==> src/rtl/params.sv <==
// Shared project defaults for the watchdog heartbeat transmitter.
package params;
    localparam int unsigned WATCHDOG_SIGNATURE_BITS    = 24;
    localparam logic [23:0] WATCHDOG_SIGNATURE_PATTERN = 24'hA5C3E1;
    localparam int unsigned WATCHDOG_CONTROL_TICKS     = 200;
endpackage

==> src/rtl/watchdog_heartbeat_tx.sv <==
// Watchdog heartbeat transmitter: every HEARTBEAT_INTERVAL_TICKS cycles it
// sends a frame of WATCHDOG_CMD_BYTE followed by the signature (MSB first)
// over a valid/ready byte stream.
// Optional build macro WATCHDOG_HEARTBEAT_FORCE_EN adds a force_send input
// that requests a frame immediately, regardless of enable.
module watchdog_heartbeat_tx #(
    parameter int unsigned WATCHDOG_SIGNATURE_BITS = params::WATCHDOG_SIGNATURE_BITS,
    parameter logic [WATCHDOG_SIGNATURE_BITS-1:0] WATCHDOG_SIGNATURE_PATTERN =
        params::WATCHDOG_SIGNATURE_PATTERN,
    parameter logic [7:0] WATCHDOG_CMD_BYTE = 8'h57,
    parameter int unsigned HEARTBEAT_INTERVAL_TICKS = params::WATCHDOG_CONTROL_TICKS / 2
) (
    input  logic       clk,
    input  logic       reset,
    input  logic       enable,
    input  logic       tx_ready,
`ifdef WATCHDOG_HEARTBEAT_FORCE_EN
    input  logic       force_send,
`endif
    output logic [7:0] tx_data,
    output logic       tx_valid,
    output logic       busy,
    output logic       frame_sent
);

    localparam int unsigned SIGBYTES = WATCHDOG_SIGNATURE_BITS / 8;
    localparam int unsigned IDX_W    = (SIGBYTES > 1) ? $clog2(SIGBYTES) : 1;
    localparam int unsigned CNT_W    = $clog2(HEARTBEAT_INTERVAL_TICKS);
    localparam int unsigned SHIFT_W  = IDX_W + 3;

    localparam logic [CNT_W-1:0] CNT_RELOAD = CNT_W'(HEARTBEAT_INTERVAL_TICKS - 1);
    localparam logic [IDX_W-1:0] IDX_LAST   = IDX_W'(SIGBYTES - 1);

    typedef enum logic [1:0] {
        IDLE     = 2'd0,
        SEND_CMD = 2'd1,
        SEND_SIG = 2'd2,
        DONE     = 2'd3
    } state_t;

    state_t           state_q, state_d;
    logic [CNT_W-1:0] cnt_q, cnt_d;
    logic [IDX_W-1:0] idx_q, idx_d;
    logic [7:0]       tx_data_q, tx_data_d;
    logic             tx_valid_q, tx_valid_d;
    logic             busy_q, busy_d;
    logic             frame_sent_q, frame_sent_d;
    logic             pending_q, pending_d;

    logic             expire;
    logic             consume;
    logic             xfer;

    // Signature byte at a given index (index 0 is the LSB byte).
    function automatic logic [7:0] sig_byte(input logic [IDX_W-1:0] idx);
        logic [SHIFT_W-1:0] sh;
        sh = {idx, 3'b000};
        return 8'(WATCHDOG_SIGNATURE_PATTERN >> sh);
    endfunction

    assign xfer = tx_valid_q && tx_ready;

    // Interval counter and pending request bookkeeping.
    always_comb begin
        expire    = enable && (cnt_q == '0);
        cnt_d     = cnt_q - CNT_W'(1);
        pending_d = pending_q;
        if (!enable || expire) begin
            cnt_d = CNT_RELOAD;
        end
        if (consume) begin
            pending_d = 1'b0;
        end
        if (!enable) begin
            pending_d = 1'b0;
        end
        // An expiry on the consuming edge leaves a new request pending.
        if (expire) begin
            pending_d = 1'b1;
        end
`ifdef WATCHDOG_HEARTBEAT_FORCE_EN
        if (force_send) begin
            cnt_d     = CNT_RELOAD;
            pending_d = 1'b1;
        end
`endif
    end

    // Frame FSM next-state and registered-output next values.
    always_comb begin
        state_d    = state_q;
        idx_d      = idx_q;
        tx_data_d  = tx_data_q;
        tx_valid_d = tx_valid_q;
        consume    = 1'b0;
        unique case (state_q)
            IDLE: begin
                if (pending_q) begin
                    state_d    = SEND_CMD;
                    tx_valid_d = 1'b1;
                    tx_data_d  = WATCHDOG_CMD_BYTE;
                    idx_d      = IDX_LAST;
                    consume    = 1'b1;
                end
            end
            SEND_CMD: begin
                if (xfer) begin
                    state_d   = SEND_SIG;
                    idx_d     = IDX_LAST;
                    tx_data_d = sig_byte(IDX_LAST);
                end
            end
            SEND_SIG: begin
                if (xfer) begin
                    if (idx_q == '0) begin
                        state_d    = DONE;
                        tx_valid_d = 1'b0;
                        idx_d      = IDX_LAST;
                    end else begin
                        idx_d     = idx_q - IDX_W'(1);
                        tx_data_d = sig_byte(idx_q - IDX_W'(1));
                    end
                end
            end
            DONE: begin
                state_d = IDLE;
            end
            default: begin
                state_d = IDLE;
            end
        endcase
        busy_d       = (state_d != IDLE);
        frame_sent_d = (state_d == DONE);
    end

    // State and output registers with synchronous reset.
    always_ff @(posedge clk) begin
        if (reset) begin
            state_q      <= IDLE;
            cnt_q        <= CNT_RELOAD;
            idx_q        <= IDX_LAST;
            tx_data_q    <= 8'h00;
            tx_valid_q   <= 1'b0;
            busy_q       <= 1'b0;
            frame_sent_q <= 1'b0;
            pending_q    <= 1'b0;
        end else begin
            state_q      <= state_d;
            cnt_q        <= cnt_d;
            idx_q        <= idx_d;
            tx_data_q    <= tx_data_d;
            tx_valid_q   <= tx_valid_d;
            busy_q       <= busy_d;
            frame_sent_q <= frame_sent_d;
            pending_q    <= pending_d;
        end
    end

    assign tx_data    = tx_data_q;
    assign tx_valid   = tx_valid_q;
    assign busy       = busy_q;
    assign frame_sent = frame_sent_q;

endmodule

==> config.mk <==
export PLATFORM = ihp-sg13g2
export DESIGN_NAME = watchdog_heartbeat_tx
export DESIGN_NICKNAME = d
export VERILOG_FILES = /design/src/rtl/params.sv /design/src/rtl/watchdog_heartbeat_tx.sv
export SDC_FILE = /design/constraint.sdc
export NUM_CORES = 1
export LEC_CHECK = 0
export BUFFER_PORTS_ARGS = -buffer_cell sg13g2_buf_4
export CORE_ASPECT_RATIO = 0.5
export CORE_MARGIN = 20
export CORE_UTILIZATION = 25
export DETAILED_ROUTE_END_ITERATION = 6
export SLEW_MARGIN = 15
export SYNTH_ARGS = -nofsm -noshare
export SYNTH_HDL_FRONTEND = slang
export SYNTH_SLANG_ARGS = --single-unit
==> constraint.sdc <==
create_clock -name clk -period 1.6 [get_ports clk]
set_input_delay 0.16 -clock clk [delete_from_list [all_inputs] [get_ports clk]]
set_output_delay 0.16 -clock clk [all_outputs]
set_load 0.01 [all_outputs]
==> key figures, run 1 <==
Pwr
  – Switching Share: 14.10%
  – Int Pwr: 0.0008547 W
  – Share of power burned in registers: approximately three quarters
  – Switching Power: 0.0001403 W
  – Maximum vdd drop: 0.002432 V
  – Power per cell area: 428.3 mW/mm²
  – Leakage power: about 310 nW
  – Comb power frac: 2.1%
  – Clock Power Share: 24.5%

Floorplan
  – # Taps: 0
  – Die area: about 0.017 mm²
  – Core ar.: 0.007076 mm²
  – Die width: between 150 and 200 µm
  – Num ports: 15
  – Die H: approximately 100 µm
  – Row Count: 15
  – Initial Utilization: 27.77%

STA
  – Final worst path period share: 80.75%
  – Final setup fails: 0
  – Slew Limit Fails: 0
  – Max Clk Rate: around 0.77 GHz
  – Pins over their fanout limit: 0
  – Slew margin rel.: 86.53%
  – Final Hold Vio Count: 0
  – Post-route minimum period: 1.292 ns
  – Clk_skew: 0.004669 ns
  – Final setup TNS: 0 ns
  – RSZ-0062 raised after global routing: false
  – Worst-margin pin slew: 0.3378 ns

Layout
  – Final instance count without filler cells: approximately 150
  – Antenna cells: 0
  – Multi-input gate area: 722.1 µm²
  – Layout Area Growth over Synthesis: 18.28%
  – Fill cells: 467
  – Fraction of layout cells with a size suffix above 1: 14.47%
  – Final net count: 156
  – Seq. cell area: approximately 0.0011 mm²

Route
  – Remaining DRCs: 0
  – Post-Route WL: 2.903 mm
  – Routed wl Metal3: 1.163 mm
  – Vias: 803
  – Average vias per placed instance: 5.283
  – Metal4 wire length: 8 µm
  – Starting DRT DRC Count: 43
  – Metal2 WL: 1.730 mm
  – Antenna Violating Nets Remaining: 0
  – DRT Pass-1 Iters: 4
  – Wire per inst: about 19 µm

Global route
  – GRT Residual Overflow: 0
  – Initial antenna violation count: 0
  – First-pass GRT wire length: 4.759 mm
  – Largest net degree at the start of global routing: 9
  – Gr usage total: 2.516%
  – Vias in the first global route: 843

Clocking
  – Max Buffers Root-to-Sink: 2
  – # hold bufs at CTS: 0
  – Worst-path clk slew: 0.05 ns
  – Number of CTS-inserted buffers: 5
  – Worst skew pair latency: 0.19 ns
  – H-tree depth: 2
  – Clock sink total: 22
  – Resize count post-CTS: 0
  – Setup Buffers After CTS: 0
  – CTS tree: built
  – Root Buffer: buf_4

Worst setup path
  – Critical Path Source Type: register
  – Worst Path Arrival: 1.37 ns
  – Setup crit end kind: register
  – WS Path Type: reg2reg
  – Crit Path Max Fanout: 8
  – R2R Path Start: state_q[0]
  – CP Launch Point: state_q[0]
  – Worst EP required: 1.67 ns

Yosys
  – Post-synthesis xor/xnor area fraction: slightly below 3%
  – FF+latch count, synth: 22
  – Synth top area share: 54.85%
  – Register area share after synthesis: 54.85%
  – Post-synthesis simple-gate area fraction: 18.28%
  – Main combinational cell family by area after synthesis: simple AND/OR/NAND/NOR gates
  – Netlist cell types: 28
  – Mux cell area share after synthesis: 0%
  – Post-Syn Area: a little under 0.002 mm²
  – Post-Synthesis Cells: 112
  – Post-synthesis compound-gate area fraction: approximately 16%
  – Syn_area_per_cell: around 18 µm²
  – Synth area leader: dfrbpq_1
  – Synth warn: 1
  – Largest cells by area after synthesis: dfrbpq_1 55%, a21oi_1 6.5%, o21ai_1 6.0%, nand2_1 3.0%, xor2_1 3.0%

Min path
  – Hold crit path type: in2reg
  – Worst Hold Launch: reset

Placement
  – PortBufs: 13
  – Cell count after placement: 145
  – Placer Congestion: around 0.45
  – Final HPWL DP: 2.238 mm

Flow run
  – Max Cap Viol: 0

Outcome
  – Status: finished, final reports clean
## state kept, by name, summed over array words and instances (netlist names)
signal      flops
busy            1
cnt_q           7
frame_sent      1
idx_q           2
pending_q       1
state_q         2
tx_data         7
tx_valid        1
## cells in the final DEF (no fill, tap or decap), types with 2 or more instances in the layout
master / netlist / final
a21oi_1: 14 / 14
xor2_1: 4 / 4
dfrbpq_1: 22 / 22
and2_1: 2 / 2
nor3_2: 2 / 2
nand2b_1: 2 / 2
a22oi_1: 2 / 2
tiehi: 1 / 22
o21ai_1: 13 / 13
nor2_1: 7 / 7
inv_1: 9 / 11
and3_1: 2 / 2
nor2b_1: 4 / 4
buf_1: 2 / 5
nand2_1: 8 / 8
buf_4: 0 / 18
a21o_1: 3 / 3
or4_1: 2 / 2
nor3_1: 2 / 2
## cell usage after synthesis
| library cell | number |
|---|---|
| a21o_1 | 3 |
| a21oi_1 | 14 |
| a22oi_1 | 2 |
| and2_1 | 2 |
| and3_1 | 2 |
| buf_1 | 2 |
| buf_16 | 1 |
| buf_2 | 2 |
| buf_8 | 1 |
| dfrbpq_1 | 22 |
| inv_1 | 9 |
| nand2_1 | 8 |
| nand2b_1 | 2 |
| nand2b_2 | 1 |
| nand3_1 | 1 |
| nand3b_1 | 1 |
| nor2_1 | 7 |
| nor2b_1 | 4 |
| nor3_1 | 2 |
| nor3_2 | 2 |
| o21ai_1 | 13 |
| or2_1 | 1 |
| or3_1 | 1 |
| or3_2 | 1 |
| or4_1 | 2 |
| tiehi | 1 |
| tielo | 1 |
| xor2_1 | 4 |
## through the flow
step / area [µm²] / worst slack, ns / total power [W] / util [%] / hold slack, ns
after detailed placement: 2241 / 0.3482 / 0.0007599 / 31.67 / 0.3033
after global routing: 2324 / 0.1944 / 0.001028 / 32.85 / 0.1049
after floorplan: 2117 / 0.5876 / 0.0007530 / - / 0.2643
after global placement: 2241 / 0.4415 / 0.0007595 / 31.67 / 0.2921
final: 2324 / 0.3079 / 0.0009954 / 32.85 / 0.1131
after CTS: 2324 / 0.3226 / 0.001005 / 32.85 / 0.1087
## area by class of cell
class                      instances  area share, %
clock buffer                       5          3.123
clock inverter                     2         0.4684
inverter                           9          2.108
multi-input combinational         73          31.07
sequential                        22          46.37
tie                               23          7.182
timing repair buffer              18          9.680
## power by group through the flow
stage          Sequential (W)  Combinational (W)  Clock, W
2_1_floorplan        0.000739          0.0000139         0
3_3_place_gp         0.000740          0.0000200         0
3_5_place_dp         0.000740          0.0000202         0
4_1_cts              0.000730          0.0000203  0.000254
5_1_grt              0.000729          0.0000240  0.000275
6_report             0.000730          0.0000211  0.000244
## worst paths after layout
kind / end / slack [ns] / cells after the start
hold reg to reg: cnt_q[3] / 0.31 / 2
setup / recovery: tx_data[5] / 0.31 / 6
setup reg to reg: tx_data[5] / 0.31 / 6
hold / removal: tx_data[1] / 0.11 / 2
## worst max-delay path: stages (launching register included)
cell      delay (ns)
dfrbpq_1        0.26
buf_1           0.15
xor2_1          0.13
a22oi_1         0.22
buf_1           0.17
o21ai_1         0.11
and3_1          0.14
## per-layer routing
layer / GRT usage, % / vias to the layer above / share of wire, %
Metal3: 3.823 / 4 / 40
Metal2: 6.521 / 351 / 60
Metal5: 0 / - / 0
Metal4: 0 / 0 / 0.28
Metal1: - / 448 / -
## logic make-up (layout without fill, tap and decap cells)
group,Yosys count,in the layout
XOR/XNOR,4,4
AND/OR/NAND/NOR,37,37
buffers and inverters,15,34
AO/OA/AOI/OAI,32,32
flip-flops,22,22
other,2,23
Note: power is estimated with default switching activity, not from simulation.
==> run 2, diff against run 1 <==
==> constraint.sdc (replaced) <==
create_clock -name clk -period 1.21 [get_ports clk]
set_input_delay 0.121 -clock clk [delete_from_list [all_inputs] [get_ports clk]]
set_output_delay 0.121 -clock clk [all_outputs]
set_load 0.01 [all_outputs]
==> key figures, run 2 (synthesis gave the netlist of run 1 again) <==
Layout
  – Fraction of layout cells with a size suffix above 1: between 10% and 20%
  – Multi-input gate area: 722.1 µm²
  – Final net count: 157
  – Seq. cell area: about 0.0011 mm²
  – Util after Layout: 32.95%
  – Antenna cells: 0
  – Fill cells: ~480
  – Layout Area Growth over Synthesis: 18.65%
  – Most frequent cells in the layout: 22 x dfrbpq_1, 22 x tiehi, 18 x buf_4, 14 x a21oi_1, 13 x o21ai_1

Floorplan
  – Die area: 0.01698 mm²
  – Row Count: 15
  – # Taps: 0
  – Die H: approximately 100 µm
  – Core ar.: 0.007076 mm²
  – Num ports: 15
  – Initial Utilization: approximately 28%
  – Die width: 165.4 µm

Clocking
  – Root Buffer: buf_4
  – Max Buffers Root-to-Sink: 2
  – # hold bufs at CTS: 0
  – Worst skew pair latency: 0.19 ns
  – Resize count post-CTS: 0
  – H-tree depth: 2
  – CTS tree: built
  – Number of CTS-inserted buffers: 5
  – Worst-path clk slew: about 0.04 ns
  – Clock sink total: 22
  – Setup Buffers After CTS: 0

Global route
  – Initial antenna violation count: 0
  – First-pass GRT wire length: 4.939 mm
  – Gr usage total: around 2.6%
  – GRT Residual Overflow: 0
  – Vias in the first global route: 862
  – Largest net degree at the start of global routing: 9

STA
  – Max Clk Rate: 0.9513 GHz
  – Worst-margin pin slew: 0.1946 ns
  – WHS: about 0.082 ns
  – Final setup TNS: 0 ns
  – Pins over their fanout limit: 0
  – Slew margin rel.: between 90% and 100%
  – Final Hold Vio Count: 0
  – Slew Limit Fails: 0
  – Final setup fails: 0
  – Final worst path period share: approximately 87%
  – Clk_skew: ~0.0022 ns
  – Post-route minimum period: between 1 and 1.5 ns
  – RSZ-0062 raised after global routing: false

Worst setup path
  – WS Path Type: reg2reg
  – Crit Path Max Fanout: 5
  – Critical Path Source Type: register
  – Setup crit end kind: register
  – Worst Path Arrival: between 1 and 1.5 ns
  – Worst EP required: 1.28 ns

Route
  – Routed wl Metal3: 1.127 mm
  – Metal4 wire length: 50 µm
  – Vias: 817
  – Wire per inst: 18.39 µm
  – Average vias per placed instance: 5.340
  – DRT Pass-1 Iters: 4
  – Antenna Violating Nets Remaining: 0
  – Post-Route WL: 2.813 mm
  – Remaining DRCs: 0
  – Metal2 WL: 1.634 mm
  – Starting DRT DRC Count: 13

Min path
  – Hold crit path type: in2reg

Placement
  – Final HPWL DP: 2.151 mm
  – Placer Congestion: 0.4531
  – PortBufs: 13

Outcome
  – Status: finished, final reports clean

Flow run
  – Max Cap Viol: 0

Pwr
  – Leakage power: 303.4 nW
  – Maximum vdd drop: 0.003117 V
  – Power per cell area: 563.0 mW/mm²
[run 2: cell count changes in the layout (fill, tap and decap cells not counted)]
cell,previous run,this run
buf_1,5,6
[run 2: worst paths after layout]
check             slack [ns]  cells past startpoint  startpoint         end
hold reg to reg         0.31                      2  tx_data[1]  tx_data[1]
hold / removal          0.08                      2       reset  tx_data[1]
setup reg to reg        0.16                      5  state_q[1]  tx_data[7]
setup / recovery        0.16                      5  state_q[1]  tx_data[7]
[run 2: cell type report]
class	instances	share of cell area, %
Multi-Input combinational cell	73	30.97
Clock buffer	5	3.113
Sequential cell	22	46.23
Inverter	9	2.101
Tie cell	23	7.160
Timing Repair Buffer	19	9.961
Clock inverter	2	0.4669
[run 2: metal layers]
metal / part of all wire (%) / GRT usage [%]
Metal4: 1.8 / 0
Metal2: 58 / 6.732
Metal5: 0 / 0
Metal3: 40 / 3.802
[run 2: critical path, cell delays in order, from the launching register on]
cell	delay (ns)
dfrbpq_1	0.25
xor2_1	0.15
a22oi_1	0.14
buf_1	0.15
o21ai_1	0.11
and3_1	0.14
[run 2: per-stage QoR]
stage,std cells,worst slack [ns],instance area (µm²),total power [W]
floorplan,133,0.1976,2117,0.0009958
finish,153,0.1588,2332,0.001313
global placement,146,0.1991,2248,0.001005
CTS,153,0.1628,2332,0.001330
detailed placement,146,0.2050,2248,0.001005
global route,153,0.05755,2332,0.001362
[run 2: power breakdown]
group	internal, W	switching, W
Sequential	0.000963	0.00000248
Clock	0.000157	0.000161
Combinational	0.00000968	0.0000182
==> run 3, diff against run 2 <==
--- a/config.mk
+++ b/config.mk
@@ -5,11 +5,14 @@
 export SDC_FILE = /design/constraint.sdc
 export NUM_CORES = 1
 export LEC_CHECK = 0
+export ABC_AREA = 1
 export BUFFER_PORTS_ARGS = -buffer_cell sg13g2_buf_4
-export CORE_ASPECT_RATIO = 0.5
+export CELL_PAD_IN_SITES_DETAIL_PLACEMENT = 1
+export CELL_PAD_IN_SITES_GLOBAL_PLACEMENT = 1
 export CORE_MARGIN = 20
 export CORE_UTILIZATION = 25
 export DETAILED_ROUTE_END_ITERATION = 6
+export PLACE_DENSITY_LB_ADDON = 0.1
 export SLEW_MARGIN = 15
 export SYNTH_ARGS = -nofsm -noshare
 export SYNTH_HDL_FRONTEND = slang
==> key figures, run 3 <==
Yosys
  – Synth area leader: dfrbpq_1
  – Post-Synthesis Cells: 116
  – Netlist cell types: 20
  – Most common cell in the synthesized netlist: dfrbpq_1
  – Synth warn: 1
  – Largest cells by area after synthesis: dfrbpq_1 58%, nand2_1 7.5%, a21oi_1 6.4%, nor2_1 5.1%, nand3_1 4.4%
  – Syn_area_per_cell: 15.94 µm²
  – Post-Syn Area: 0.001849 mm²
  – Commonest register cell after synthesis: dfrbpq_1
  – Top cells by count, synth: 22 x dfrbpq_1, 19 x nand2_1, 14 x inv_1
  – Register area share after synthesis: 58.29%
  – Synth top area share: ~58%
  – FF+latch count, synth: 22

STA
  – Slew margin rel.: slightly above 90%
  – Pins over their fanout limit: 0
  – Final setup TNS: 0 ns
  – Final Hold Vio Count: 0
  – Final worst path period share: between 80% and 90%
  – Slew Limit Fails: 0
  – Worst-margin pin slew: 0.1963 ns
  – Clk_skew: roughly 0.0048 ns
  – Max Clk Rate: about 1.0 GHz
  – Final setup fails: 0
  – RSZ-0062 raised after global routing: false
  – Post-route minimum period: about 1 ns
  – Worst Setup Slack, final: 0.2124 ns

Clocking
  – Max Buffers Root-to-Sink: 2
  – # hold bufs at CTS: 0
  – Resize count post-CTS: 0
  – CTS tree: built
  – Number of CTS-inserted buffers: 5
  – Worst-path clk slew: roughly 0.05 ns
  – Root Buffer: buf_4
  – Worst skew pair latency: ~0.19 ns
  – H-tree depth: 2
  – Clock sink total: 22
  – Setup Buffers After CTS: 0

Global route
  – Largest net degree at the start of global routing: 7
  – GRT Residual Overflow: 0
  – Vias in the first global route: 854
  – First-pass GRT wire length: 4.838 mm
  – Gr usage total: 2.885%
  – Initial antenna violation count: 0

Floorplan
  – Row Count: 22
  – # Taps: 0
  – Die H: ~130 µm
  – Num ports: 15
  – Die width: around 130 µm
  – Core ar.: around 0.007 mm²
  – Initial Utilization: a little over a quarter
  – Die area: roughly 0.016 mm²

Worst setup path
  – WS Path Type: reg2reg
  – CP Launch Point: state_q[0]
  – Setup crit end: tx_data[5]
  – R2R depth: 8
  – RR Endpoint: tx_data[5]
  – Crit-path slowest cell: dfrbpq_1
  – Cells along the critical path: inv_2 > nand2_1 > nor3_1 > inv_1 > nand2_2 > inv_1 > nor2_1 > nor2_1
  – Crit path largest cell delay: ~0.22 ns
  – Critical Path Source Type: register
  – R2R Path Start: state_q[0]
  – Worst EP required: 1.29 ns
  – Reg2reg setup slack: 0.21 ns
  – Worst Path Arrival: 1.08 ns
  – Setup crit end kind: register
  – Crit Path Max Fanout: 6

Placement
  – Placer Congestion: 0.4708
  – Post-Place Cell Area: around 0.0022 mm²
  – Final HPWL DP: 2.302 mm
  – Setup WS pre-CTS: between 0.2 and 0.25 ns
  – PortBufs: 13

Layout
  – Final net count: 162
  – Fill cells: 525
  – Fraction of layout cells with a size suffix above 1: about 15%
  – Layout Area Growth over Synthesis: 23.26%
  – Most frequent cells in the layout: 22 x dfrbpq_1, 22 x tiehi, 19 x nand2_1, 18 x buf_4, 16 x inv_1
  – Antenna cells: 0
  – Post-route cell area: 0.002279 mm²

Route
  – Post-Route WL: 2.911 mm
  – Antenna Violating Nets Remaining: 0
  – DRT Pass-1 Iters: 3
  – Metal2 WL: 1.484 mm
  – Average vias per placed instance: a little under 5
  – Wire per inst: 18.42 µm
  – Remaining DRCs: 0
  – Vias: 782
  – Routed wl Metal3: ~1.4 mm
  – Starting DRT DRC Count: 49
  – Top Metal Used: Metal4
  – Metal4 wire length: about 11 µm

Flow run
  – Max Cap Viol: 0

Outcome
  – Status: finished, final reports clean

Pwr
  – Leakage power: around 300 nW
  – Final Power: 0.001322 W
  – Maximum vdd drop: 0.002667 V
  – Power per cell area: approximately 580 mW/mm²

Min path
  – Hold crit path type: in2reg
run 3: changes by cell type in the layout (fill, tap and decap cells not counted), moves of 3 or more:
cell	delta
nand2_1	+11
nand3_1	+8
nor2_1	+6
o21ai_1	-6
inv_1	+5
a21o_1	-3
buf_1	-3
nand2_2	+3
run 3: worst min-delay path by stage:
stage,slack (ns),to,cells after the start,startpoint
6_report,0.06,tx_data[0],2,reset
4_1_cts,0.06,tx_data[0],2,reset
5_1_grt,0.05,tx_data[2],2,reset
3_5_place_dp,0.27,tx_data[0],2,reset
2_1_floorplan,0.22,pending_q,2,enable
3_3_place_gp,0.27,tx_data[0],2,reset
run 3: per-layer routing:
layer,global-route usage [%],vias to the layer above
Metal4,0,0
Metal5,0,-
Metal2,7.006,333
Metal1,-,445
Metal3,4.799,4
run 3: through the flow:
step	utilization (%)	hold slack, ns	cells
after floorplan	-	0.2184	137
after global placement	30.90	0.2656	151
after detailed placement	30.90	0.2687	151
after CTS	32.07	0.05709	158
after global routing	32.07	0.05165	158
final	32.07	0.06366	158
run 3: kinds of logic (layout without fill, tap and decap cells):
logic type	count (synthesis)	count (layout)	share of synthesized area, %
DFF	22	22	58.29
and+or+nand+nor	51	51	22.57
buffers and inverters	17	38	5.397
AOI/OAI and AO/OA	20	20	9.814
other	2	23	0.7851
xor gates and xnor gates	4	4	3.140
run 3: where the power goes:
part           internal (W)  switching [W]
sequential         0.000963     0.00000185
clock              0.000157       0.000171
combinational    0.00000921      0.0000188
total               0.00113       0.000192
run 3: critical path, delay by kind of cell, from the launching register on:
family	cells	cell delay, ns
AND/OR/NAND/NOR	5	0.47
buffers and inverters	3	0.19
flip-flops	1	0.22
run 3: final cells by class:
type / count / area (µm²) / area share, %
Multi-Input combinational cell: 75 / 656.8 / 28.82
Timing Repair Buffer: 16 / 210.5 / 9.236
Sequential cell: 22 / 1078 / 47.29
Clock inverter: 2 / 10.89 / 0.4777
Clock buffer: 5 / 72.58 / 3.185
Inverter: 15 / 83.46 / 3.662
Tie cell: 23 / 166.9 / 7.325
